[config.mk]
export PLATFORM = ihp-sg13g2
export DESIGN_NAME = shared_reg_arbiter_flat
export DESIGN_NICKNAME = d
export VERILOG_FILES = /design/src/rtl/shared_reg_arbiter_if.sv /design/src/rtl/shared_reg_arbiter.sv /design/src/flat_wrapper.sv
export SDC_FILE = /design/constraint.sdc
export NUM_CORES = 1
export LEC_CHECK = 0
export ABC_AREA = 1
export BUFFER_PORTS_ARGS = -buffer_cell sg13g2_buf_2
export CAP_MARGIN = 10
export CORE_ASPECT_RATIO = 1.1
export CORE_MARGIN = 22
export CORE_UTILIZATION = 35
export DETAILED_ROUTE_END_ITERATION = 8
export RECOVER_POWER = 100
export SYNTH_ARGS = -nofsm -noshare
export SYNTH_HDL_FRONTEND = slang
export SYNTH_SLANG_ARGS = --single-unit
[constraint.sdc]
create_clock -name CLK -period 4 [get_ports CLK]
set_clock_uncertainty 0.15 [all_clocks]
set_input_delay 0.2 -clock CLK [delete_from_list [all_inputs] [get_ports CLK]]
set_output_delay 0.2 -clock CLK [all_outputs]
set_load 0.02 [all_outputs]
[src/rtl/shared_reg_arbiter_if.sv]
// -----------------------------------------------------------------------------
// shared_reg_arbiter_if
// Bundles the requester-facing write handshake and the shared register output
// of shared_reg_arbiter.
//   master : producer side (drives requests, sees grants and the shared value)
//   slave  : arbiter side
// Signals:
//   req_valid / req_data / req_swap / req_lock : per-requester write request
//   req_ready : one-hot (or zero) grant, combinational
//   wr_fire   : a write commits this cycle
//   grant_id  : index of the current winner, 0 when nothing is granted
//   out       : registered shared value
// Optional (SHARED_REG_ARB_STATS_EN): stall_clear input, stall_count output.
// -----------------------------------------------------------------------------
interface shared_reg_arbiter_if #(
    parameter int N_REQ = 4,
    parameter int WIDTH = 16
);
    localparam int ID_W = (N_REQ > 1) ? $clog2(N_REQ) : 1;

    logic [N_REQ-1:0]       req_valid;
    logic [N_REQ*WIDTH-1:0] req_data;
    logic [N_REQ-1:0]       req_swap;
    logic [N_REQ-1:0]       req_lock;
    logic [N_REQ-1:0]       req_ready;
    logic                   wr_fire;
    logic [ID_W-1:0]        grant_id;
    logic [WIDTH-1:0]       out;
`ifdef SHARED_REG_ARB_STATS_EN
    logic                   stall_clear;
    logic [7:0]             stall_count;
`endif

    modport master (
        output req_valid, req_data, req_swap, req_lock,
`ifdef SHARED_REG_ARB_STATS_EN
        output stall_clear,
        input  stall_count,
`endif
        input  req_ready, wr_fire, grant_id, out
    );

    modport slave (
        input  req_valid, req_data, req_swap, req_lock,
`ifdef SHARED_REG_ARB_STATS_EN
        input  stall_clear,
        output stall_count,
`endif
        output req_ready, wr_fire, grant_id, out
    );
endinterface

[src/rtl/shared_reg_arbiter.sv]
// -----------------------------------------------------------------------------
// shared_reg_arbiter
// Round-robin arbiter sharing one WIDTH-bit register among N_REQ requesters.
// A granted requester may swap the upper and lower halves of its data on
// write, and may hold the register (lock) for back-to-back writes.
// Ports:
//   CLK        : clock, rising edge
//   ASYNCRESET : asynchronous active-high reset
//   bus        : shared_reg_arbiter_if.slave (requests, grant, shared value)
// Optional feature macro: SHARED_REG_ARB_STATS_EN adds a saturating 8-bit
// stall counter (bus.stall_count) with a synchronous clear (bus.stall_clear).
// -----------------------------------------------------------------------------
module shared_reg_arbiter #(
    parameter int               N_REQ = 4,
    parameter int               WIDTH = 16,
    parameter logic [WIDTH-1:0] INIT  = {WIDTH{1'b0}}
) (
    input logic                   CLK,
    input logic                   ASYNCRESET,
    shared_reg_arbiter_if.slave   bus
);
    localparam int ID_W = (N_REQ > 1) ? $clog2(N_REQ) : 1;
    localparam int HALF = WIDTH / 2;

    localparam logic [0:0] ST_IDLE  = 1'b0;
    localparam logic [0:0] ST_OWNED = 1'b1;

    logic [0:0]       state_r;
    logic [ID_W-1:0]  owner_r;
    logic [ID_W-1:0]  rr_ptr_r;
    logic [WIDTH-1:0] out_r;

    logic [N_REQ-1:0] ready_s;
    logic [ID_W-1:0]  win_s;
    logic             found_s;
    logic             fire_s;
    logic [WIDTH-1:0] data_s;
    int               idx_s;

    // Exchange the upper and lower halves of a data word.
    function automatic logic [WIDTH-1:0] swap_lanes(input logic [WIDTH-1:0] d);
        return {d[HALF-1:0], d[WIDTH-1:HALF]};
    endfunction

    // Successor index modulo N_REQ (N_REQ need not be a power of two).
    function automatic logic [ID_W-1:0] next_idx(input logic [ID_W-1:0] i);
        if (int'(i) >= N_REQ - 1) begin
            return {ID_W{1'b0}};
        end else begin
            return i + {{(ID_W-1){1'b0}}, 1'b1};
        end
    endfunction

    // Grant selection: owner only while OWNED, else first valid from rr_ptr.
    always_comb begin
        ready_s = {N_REQ{1'b0}};
        win_s   = {ID_W{1'b0}};
        found_s = 1'b0;
        idx_s   = 0;
        if (ASYNCRESET) begin
            // No grant may be visible while reset is held.
            found_s = 1'b0;
        end else if (state_r == ST_OWNED) begin
            win_s            = owner_r;
            found_s          = bus.req_valid[owner_r];
            ready_s[owner_r] = bus.req_valid[owner_r];
        end else begin
            for (int k = 0; k < N_REQ; k++) begin
                idx_s = int'(rr_ptr_r) + k;
                if (idx_s >= N_REQ) begin
                    idx_s = idx_s - N_REQ;
                end else begin
                    idx_s = idx_s;
                end
                if (!found_s && bus.req_valid[idx_s]) begin
                    found_s = 1'b1;
                    win_s   = idx_s[ID_W-1:0];
                end else begin
                    found_s = found_s;
                end
            end
            if (found_s) begin
                ready_s[win_s] = 1'b1;
            end else begin
                ready_s = {N_REQ{1'b0}};
            end
        end
    end

    assign fire_s       = |(bus.req_valid & ready_s);
    assign data_s       = bus.req_data[int'(win_s)*WIDTH +: WIDTH];
    assign bus.req_ready = ready_s;
    assign bus.wr_fire   = fire_s;
    assign bus.grant_id  = found_s ? win_s : {ID_W{1'b0}};
    assign bus.out       = out_r;

    // Shared register, round-robin pointer and ownership state.
    always_ff @(posedge CLK or posedge ASYNCRESET) begin
        if (ASYNCRESET) begin
            out_r    <= INIT;
            rr_ptr_r <= {ID_W{1'b0}};
            state_r  <= ST_IDLE;
            owner_r  <= {ID_W{1'b0}};
        end else begin
            if (fire_s) begin
                out_r <= bus.req_swap[win_s] ? swap_lanes(data_s) : data_s;
            end
            case (state_r)
                ST_IDLE: begin
                    if (fire_s) begin
                        rr_ptr_r <= next_idx(win_s);
                        if (bus.req_lock[win_s]) begin
                            state_r <= ST_OWNED;
                            owner_r <= win_s;
                        end
                    end
                end
                ST_OWNED: begin
                    // Releasing lock ends ownership even without a write.
                    if (!bus.req_lock[owner_r]) begin
                        state_r  <= ST_IDLE;
                        rr_ptr_r <= next_idx(owner_r);
                    end
                end
                default: begin
                    state_r <= ST_IDLE;
                end
            endcase
        end
    end

`ifdef SHARED_REG_ARB_STATS_EN
    logic [7:0] stall_count_r;
    logic       stall_s;

    assign stall_s         = |(bus.req_valid & ~ready_s);
    assign bus.stall_count = stall_count_r;

    // Saturating stall counter; clear wins over increment.
    always_ff @(posedge CLK or posedge ASYNCRESET) begin
        if (ASYNCRESET) begin
            stall_count_r <= 8'd0;
        end else if (bus.stall_clear) begin
            stall_count_r <= 8'd0;
        end else if (stall_s && (stall_count_r != 8'hFF)) begin
            stall_count_r <= stall_count_r + 8'd1;
        end
    end
`endif
endmodule

[src/flat_wrapper.sv]
// flat-port wrapper written by rule: the top's interface ports become plain ports
module shared_reg_arbiter_flat 
#(
    parameter int               N_REQ = 4,
    parameter int               WIDTH = 16,
    parameter logic [WIDTH-1:0] INIT  = {WIDTH{1'b0}}
)
  (CLK, ASYNCRESET, bus_req_valid, bus_req_data, bus_req_swap, bus_req_lock, bus_req_ready, bus_wr_fire, bus_grant_id, bus_out);
  shared_reg_arbiter_if #(.N_REQ(N_REQ), .WIDTH(WIDTH)) bus_i ();
  input logic CLK;
  input logic ASYNCRESET;
  input wire logic [$bits(bus_i.req_valid)-1:0] bus_req_valid;
  input wire logic [$bits(bus_i.req_data)-1:0] bus_req_data;
  input wire logic [$bits(bus_i.req_swap)-1:0] bus_req_swap;
  input wire logic [$bits(bus_i.req_lock)-1:0] bus_req_lock;
  output wire logic [$bits(bus_i.req_ready)-1:0] bus_req_ready;
  output wire logic [$bits(bus_i.wr_fire)-1:0] bus_wr_fire;
  output wire logic [$bits(bus_i.grant_id)-1:0] bus_grant_id;
  output wire logic [$bits(bus_i.out)-1:0] bus_out;
  assign bus_i.req_valid = bus_req_valid;
  assign bus_i.req_data = bus_req_data;
  assign bus_i.req_swap = bus_req_swap;
  assign bus_i.req_lock = bus_req_lock;
  assign bus_req_ready = bus_i.req_ready;
  assign bus_wr_fire = bus_i.wr_fire;
  assign bus_grant_id = bus_i.grant_id;
  assign bus_out = bus_i.out;
  shared_reg_arbiter #(.N_REQ(N_REQ), .WIDTH(WIDTH), .INIT(INIT)) u_core (.CLK(CLK), .ASYNCRESET(ASYNCRESET), .bus(bus_i));
endmodule
==> results of run 1 <==
[per-layer routing]
| metal | GRT usage (%) | vias to the layer above | share of wire (%) |
|---|---|---|---|
| Metal1 | - | 1509 | - |
| Metal2 | 16.6 | 1210 | 52 |
| Metal3 | 10.6 | 53 | 45 |
| Metal4 | 0.115 | 0 | 3.2 |
| Metal5 | 0 | - | 0 |
[through the flow]
stage	power (mW)	util (%)	cells	cell area [um^2]
2_1_floorplan	1.42	-	411	4230
3_3_place_gp	1.67	43.1	523	5110
3_5_place_dp	1.69	43.1	523	5110
4_1_cts	1.79	43.8	531	5200
5_1_grt	1.92	43.1	531	5110
6_report	1.73	43.1	531	5110
[Yosys cell counts (all sizes together)]
| cell | count | share of area, % |
|---|---|---|
| a21oi | 2 | 0.43 |
| nor3 | 3 | 0.81 |
| nor2b | 18 | 3.9 |
| and2 | 1 | 0.21 |
| o21ai | 7 | 1.5 |
| a22oi | 7 | 1.8 |
| buf | 20 | 6.2 |
| nor2 | 37 | 6.7 |
| nand2b | 33 | 7.1 |
| inv | 42 | 5.7 |
| a21o | 1 | 0.30 |
| nand4 | 1 | 0.26 |
| nand3 | 44 | 9.4 |
| xor2 | 1 | 0.34 |
| xnor2 | 1 | 0.34 |
| dfrbpq | 21 | 24 |
| nand2 | 172 | 31 |
[logic make-up (layout without fill, tap and decap cells)]
| logic type | Yosys count | count (layout) | share of synthesized area [%] |
|---|---|---|---|
| buf+inv | 62 | 182 | 11.9 |
| xor+xnor | 2 | 2 | 0.686 |
| compound gates | 17 | 17 | 4.02 |
| simple gates | 309 | 309 | 59.1 |
| flops | 21 | 21 | 24.3 |
[state kept, by name, indices dropped and copies added (netlist names)]
name / count
u_core.bus.out: 16
u_core.state_r: 1
u_core.rr_ptr_r: 2
u_core.owner_r: 2
[power breakdown]
group	internal, mW	switching, mW
clock	0.0483	0.0489
sequential	0.438	0.0430
combinational	0.433	0.721
total	0.919	0.813
[final cells by class]
type	count	area (um^2)	share of cell area (%)
multi-input combinational	328	2670	52.2
sequential	21	1030	20.1
clock inverter	3	16.3	0.319
clock buffer	5	72.6	1.42
inverter	42	229	4.47
timing repair buffer	132	1100	21.5
[worst max path at each step]
| stage | from | to |
|---|---|---|
| 3_3_place_gp | u_core.rr_ptr_r[0] | u_core.bus.out[4] |
| 4_1_cts | u_core.rr_ptr_r[0] | u_core.bus.out[4] |
| 5_1_grt | u_core.rr_ptr_r[0] | u_core.bus.out[4] |
| 3_5_place_dp | u_core.rr_ptr_r[0] | u_core.bus.out[4] |
| 6_report | u_core.rr_ptr_r[0] | u_core.bus.out[11] |
| 2_1_floorplan | u_core.rr_ptr_r[0] | u_core.owner_r[0] |
[worst register-to-register path, delay by kind of cell, from the launching register on]
kind            cells  stage delay [ns]
simple gates       14             1.17
compound gates      1             0.11
buf+inv             7             1.03
flops               1             0.18
==> flow_summary_export.csv, run 1 <==
group,metric,value,unit
sta,holdWs,0.145,ns
cts,numCtsBuffers,5,
worst_setup_path,path_cells,"buf_1 -> inv_1 -> nand2_1 -> nand2_1 -> nand2_1 -> inv_1 -> nor2_1 -> nand2_1 -> o21ai_1 -> nor2b_1 -> nand2_1 -> nand3_1 -> buf_1 -> inv_1 -> buf_1 -> buf_1 -> nand2_1 -> nand2_1 -> nor2_1 -> nor2b_1 -> nand2_1 -> nand2_1",
finish,diodes,0,
hold_path,hold_depth,2,
cts,insertion_delay,0.19,ns
sta,relSlewSlack,87.4,%
placement,gp_congestion,0.598,
floorplan,die_h,159,um
yosys,ys_ff_latch,21,
cts,cts.htree.levels,2,
floorplan,dieWidth,149,um
route,wl,11500,um
worst_setup_path,crit_buf_inv,7,
finish,final_cell_mix,"nand2_1 (164), buf_2 (77), buf_1 (55), inv_1 (45), nand3_1 (44)",
route,dr.pass1.iters,4,
pwr,power.leakage,430,nW
sta,fin_setup_tns,0,ns
cts,cts_resized,0,
cts,ctsLongestPathBuffers,2,
sta,fin_crit_sh,69.2,%
worst_setup_path,critPathTopFamily,"simple AND/OR/NAND/NOR gates",
sta,drv_fanout,0,
yosys,synth_seq_area_share,24.3,%
sta,slew_viol_final,0,
floorplan,ios,101,
sta,rsz0062_at_grt,"no",
cts,clkSinkCount,21,
worst_setup_path,slowest_delay,0.27,ns
sta,setup_viol,0,
placement,io_buffer_count,100,
hold_path,hold_class,"flop to flop",
worst_setup_path,timing.rr.end,"u_core.bus.out[11]",
route,routedWlPerCell,21.6,um
flow_run,cap_viol_max_count,0,
pwr,peakVddDrop,7.15,mV
route,drc,0,
route,wl_metal4,366,um
worst_setup_path,cpMaxStageDelayCell,"nand3_1",
grt,grt_pass1_vias,2907,
finish,syn2layout_area_growth,20.8,%
finish,drive_above_1_share,17.5,%
sta,finalWorstSetupSlack,1.23,ns
finish,final_common_cell,"nand2_1",
floorplan,start_util,35.7,%
grt,grt_usage,6.68,%
hold_path,worstHoldEndpoint,"u_core.bus.out[9]",
floorplan,nWellTaps,0,
floorplan,rows,30,
route,antenna_left,0,
yosys,netlist_area,4230,um^2
sta,fmaxAchievable,0.361,GHz
worst_setup_path,crit_path_frequent_cell,"nand2_1",
route,vias,2772,
route,metal3WireLength,5170,um
route,vias_per_cell,5.22,
placement,place_ws,1.47,ns
cts,cts_tree,"done",
grt,gr-total-overflow,0,
worst_setup_path,critPathMaxFanout,8,
yosys,synth.distinct_cells,26,
worst_setup_path,cp_data_required_time,3.92,ns
pwr,cellPowerDensity,339,nW/um^2
cts,clockRootBuffer,"buf_4",
worst_setup_path,rr_worst_depth,22,
worst_setup_path,crit_type,"flop to flop",
yosys,ys_warn_count,1,
worst_setup_path,crit_cells,22,
worst_setup_path,worstPathArrival,2.69,ns
hold_path,min_from,"u_core.bus.out[9]",
finish,filler_cell_count,842,
worst_setup_path,worstSetupEndpointType,"flop",
sta,fin_crit,2.77,ns
floorplan,die_area,23700,um^2
grt,grt_max_degree,9,
cts,cts_setup_buffers,0,
worst_setup_path,critPathLaunchType,"flop",
yosys,syn_inst,411,
floorplan,coreArea,11900,um^2
route,first_iter_violations,128,
sta,hold_violations,0,
cts,cts_hold_buffers,0,
route,wl_metal2,5920,um
grt,grt_antenna_before_repair,0,
placement,hpwl,9970,um
outcome,status,"finished, final reports clean",
worst_setup_path,regToRegStartpoint,"u_core.rr_ptr_r[0]",
grt,grt_pass1_wl,18300,um
yosys,syn-num-nets,489,
sta,worst_slew_pin_slew,0.316,ns
yosys,postSynthAreaPerCell,10.3,um^2
worst_setup_path,reg2reg_setup_slack,1.23,ns
finish,nets,608,
cts,clk_pin_slew,0.04,ns
Power figures use the tool's default switching activity.
==> inputs of run 2 (changes only) <==
==> constraint.sdc (replaced) <==
create_clock -name CLK -period 2.57 [get_ports CLK]
set_clock_uncertainty 0.15 [all_clocks]
set_input_delay 0.1285 -clock CLK [delete_from_list [all_inputs] [get_ports CLK]]
set_output_delay 0.1285 -clock CLK [all_outputs]
set_load 0.02 [all_outputs]
==> flow_summary_export.csv, run 2 (synthesis gave the netlist of run 1 again) <==
group,metric,value,unit
pwr,swShare,47.2,%
worst_setup_path,endpoint,"u_core.bus.out[6]",
floorplan,ios,101,
grt,grt_pass1_vias,2794,
route,routedWlPerCell,21.7,um
finish,fin_area,5170,um^2
sta,hold_violations,0,
cts,clockRootBuffer,"buf_4",
cts,cts_setup_buffers,0,
worst_setup_path,regToRegStartpoint,"u_core.rr_ptr_r[0]",
cts,cts_hold_buffers,0,
finish,register_area,1030,um^2
grt,gr-total-overflow,0,
sta,finalWorstSetupSlack,0.275,ns
pwr,peakVddDrop,7.41,mV
sta,slew_viol_final,0,
cts,insertion_delay,0.20,ns
finish,final_util,43.6,%
worst_setup_path,timing.rr.end,"u_core.bus.out[6]",
floorplan,start_util,35.7,%
finish,multiInputGateArea,2690,um^2
sta,relSlewSlack,90.8,%
worst_setup_path,rr_worst_depth,18,
floorplan,die_h,159,um
route,vias_per_cell,5.11,
outcome,status,"finished, final reports clean",
pwr,p_sw,1.30,mW
finish,fin_cells,533,
placement,dpl_cell_area,5110,um^2
pwr,cellPowerDensity,532,nW/um^2
hold_path,hold_class,"input port to async pin",
route,wl_metal4,196,um
route,dr.pass1.iters,4,
finish,diodes,0,
placement,place_ws,0.223,ns
sta,holdWs,0.123,ns
worst_setup_path,reg2reg_setup_slack,0.28,ns
route,first_iter_violations,97,
placement,gp_congestion,0.610,
sta,drv_fanout,0,
pwr,power.leakage,427,nW
cts,ctsLongestPathBuffers,2,
cts,numCtsBuffers,5,
worst_setup_path,worstSetupEndpointType,"flop",
worst_setup_path,cp_data_required_time,2.50,ns
floorplan,rows,30,
floorplan,dieWidth,149,um
floorplan,nWellTaps,0,
worst_setup_path,critPathLaunchType,"flop",
cts,clkSinkCount,21,
sta,fin_crit,2.29,ns
flow_run,cap_viol_max_count,0,
route,vias,2722,
route,drc,0,
sta,fmaxAchievable,0.436,GHz
pwr,combPwrFrac,66.6,%
finish,filler_cell_count,832,
sta,rsz0062_at_grt,"no",
sta,fin_crit_sh,89.3,%
grt,grt_usage,6.65,%
route,antenna_left,0,
finish,final_cell_mix,"nand2_1 (161), buf_2 (78), buf_1 (55), nand3_1 (44), inv_1 (43)",
finish,final_common_cell,"nand2_1",
floorplan,coreArea,11900,um^2
pwr,seq_power_share,27.6,%
finish,syn2layout_area_growth,22.2,%
worst_setup_path,worstPathArrival,2.22,ns
finish,largest_register_ffs,16,
worst_setup_path,worstSetupStartpoint,"u_core.rr_ptr_r[0]",
cts,cts_tree,"done",
cts,clk_pin_slew,0.05,ns
pwr,cellInternalPower,1.45,mW
floorplan,die_area,23700,um^2
cts,cts.htree.levels,2,
grt,grt_pass1_wl,17900,um
grt,grt_max_degree,9,
sta,fin_setup_tns,0,ns
placement,hpwl,9850,um
sta,worst_slew_pin_slew,0.232,ns
worst_setup_path,critPathMaxFanout,8,
route,wl_metal2,6200,um
route,wl,11600,um
sta,setup_viol,0,
pwr,clockPowerShare,5.7,%
worst_setup_path,crit_type,"flop to flop",
finish,drive_above_1_share,19.1,%
placement,dp_cells,522,
grt,grt_antenna_before_repair,0,
placement,io_buffer_count,100,
route,metal3WireLength,5170,um
pwr,total_power,2.75,mW
finish,nets,610,
cts,cts_resized,0,
[run 2: worst min-delay path by stage]
stage                           start                  to  slack (ns)  cells past startpoint
floorplan           u_core.owner_r[1]   u_core.owner_r[1]        0.15                      2
global placement    u_core.bus.out[4]   u_core.bus.out[4]        0.13                      2
detailed placement  u_core.bus.out[3]   u_core.bus.out[3]        0.14                      2
CTS                        ASYNCRESET  u_core.rr_ptr_r[0]        0.09                      2
global route               ASYNCRESET  u_core.rr_ptr_r[0]        0.12                      2
finish                     ASYNCRESET  u_core.rr_ptr_r[0]        0.12                      2
[run 2: area by class of cell]
class,instances,share of cell area [%]
inverter,42,4.70
clock buffer,5,1.40
sequential,21,19.9
timing repair buffer,134,21.7
multi-input combinational,328,52.0
clock inverter,3,0.316
[run 2: critical path, cell delays in order (launching register included)]
cell and delay [ns]:
dfrbpq_1 0.32, buf_1 0.16, xor2_1 0.15, nand2_1 0.09
nand2_1 0.07, nand2_1 0.06, nand3_1 0.06, nand3_1 0.14
nand2_2 0.11, nand2_2 0.14, nand2_1 0.06, nand3_1 0.09
nand2_2 0.11, buf_1 0.14, buf_1 0.14, nor2_1 0.06
nor2b_1 0.06, nand2_1 0.05, nand2_1 0.03
[run 2: power groups by stage]
stage | combinational (mW) | sequential [mW] | clock, mW
after floorplan | 1.41 | 0.810 | 0
after detailed placement | 1.87 | 0.769 | 0
after global routing | 2.09 | 0.773 | 0.180
after CTS | 1.88 | 0.764 | 0.166
after global placement | 1.85 | 0.769 | 0
final | 1.83 | 0.761 | 0.157
[run 2: per-layer routing]
layer   up-vias  share of wire (%)  global-route usage, %
Metal5        -                  0                      0
Metal4        0                1.7                      0
Metal3       33                 45                   10.5
Metal2     1177                 54                   16.8
Metal1     1512                  -                      -
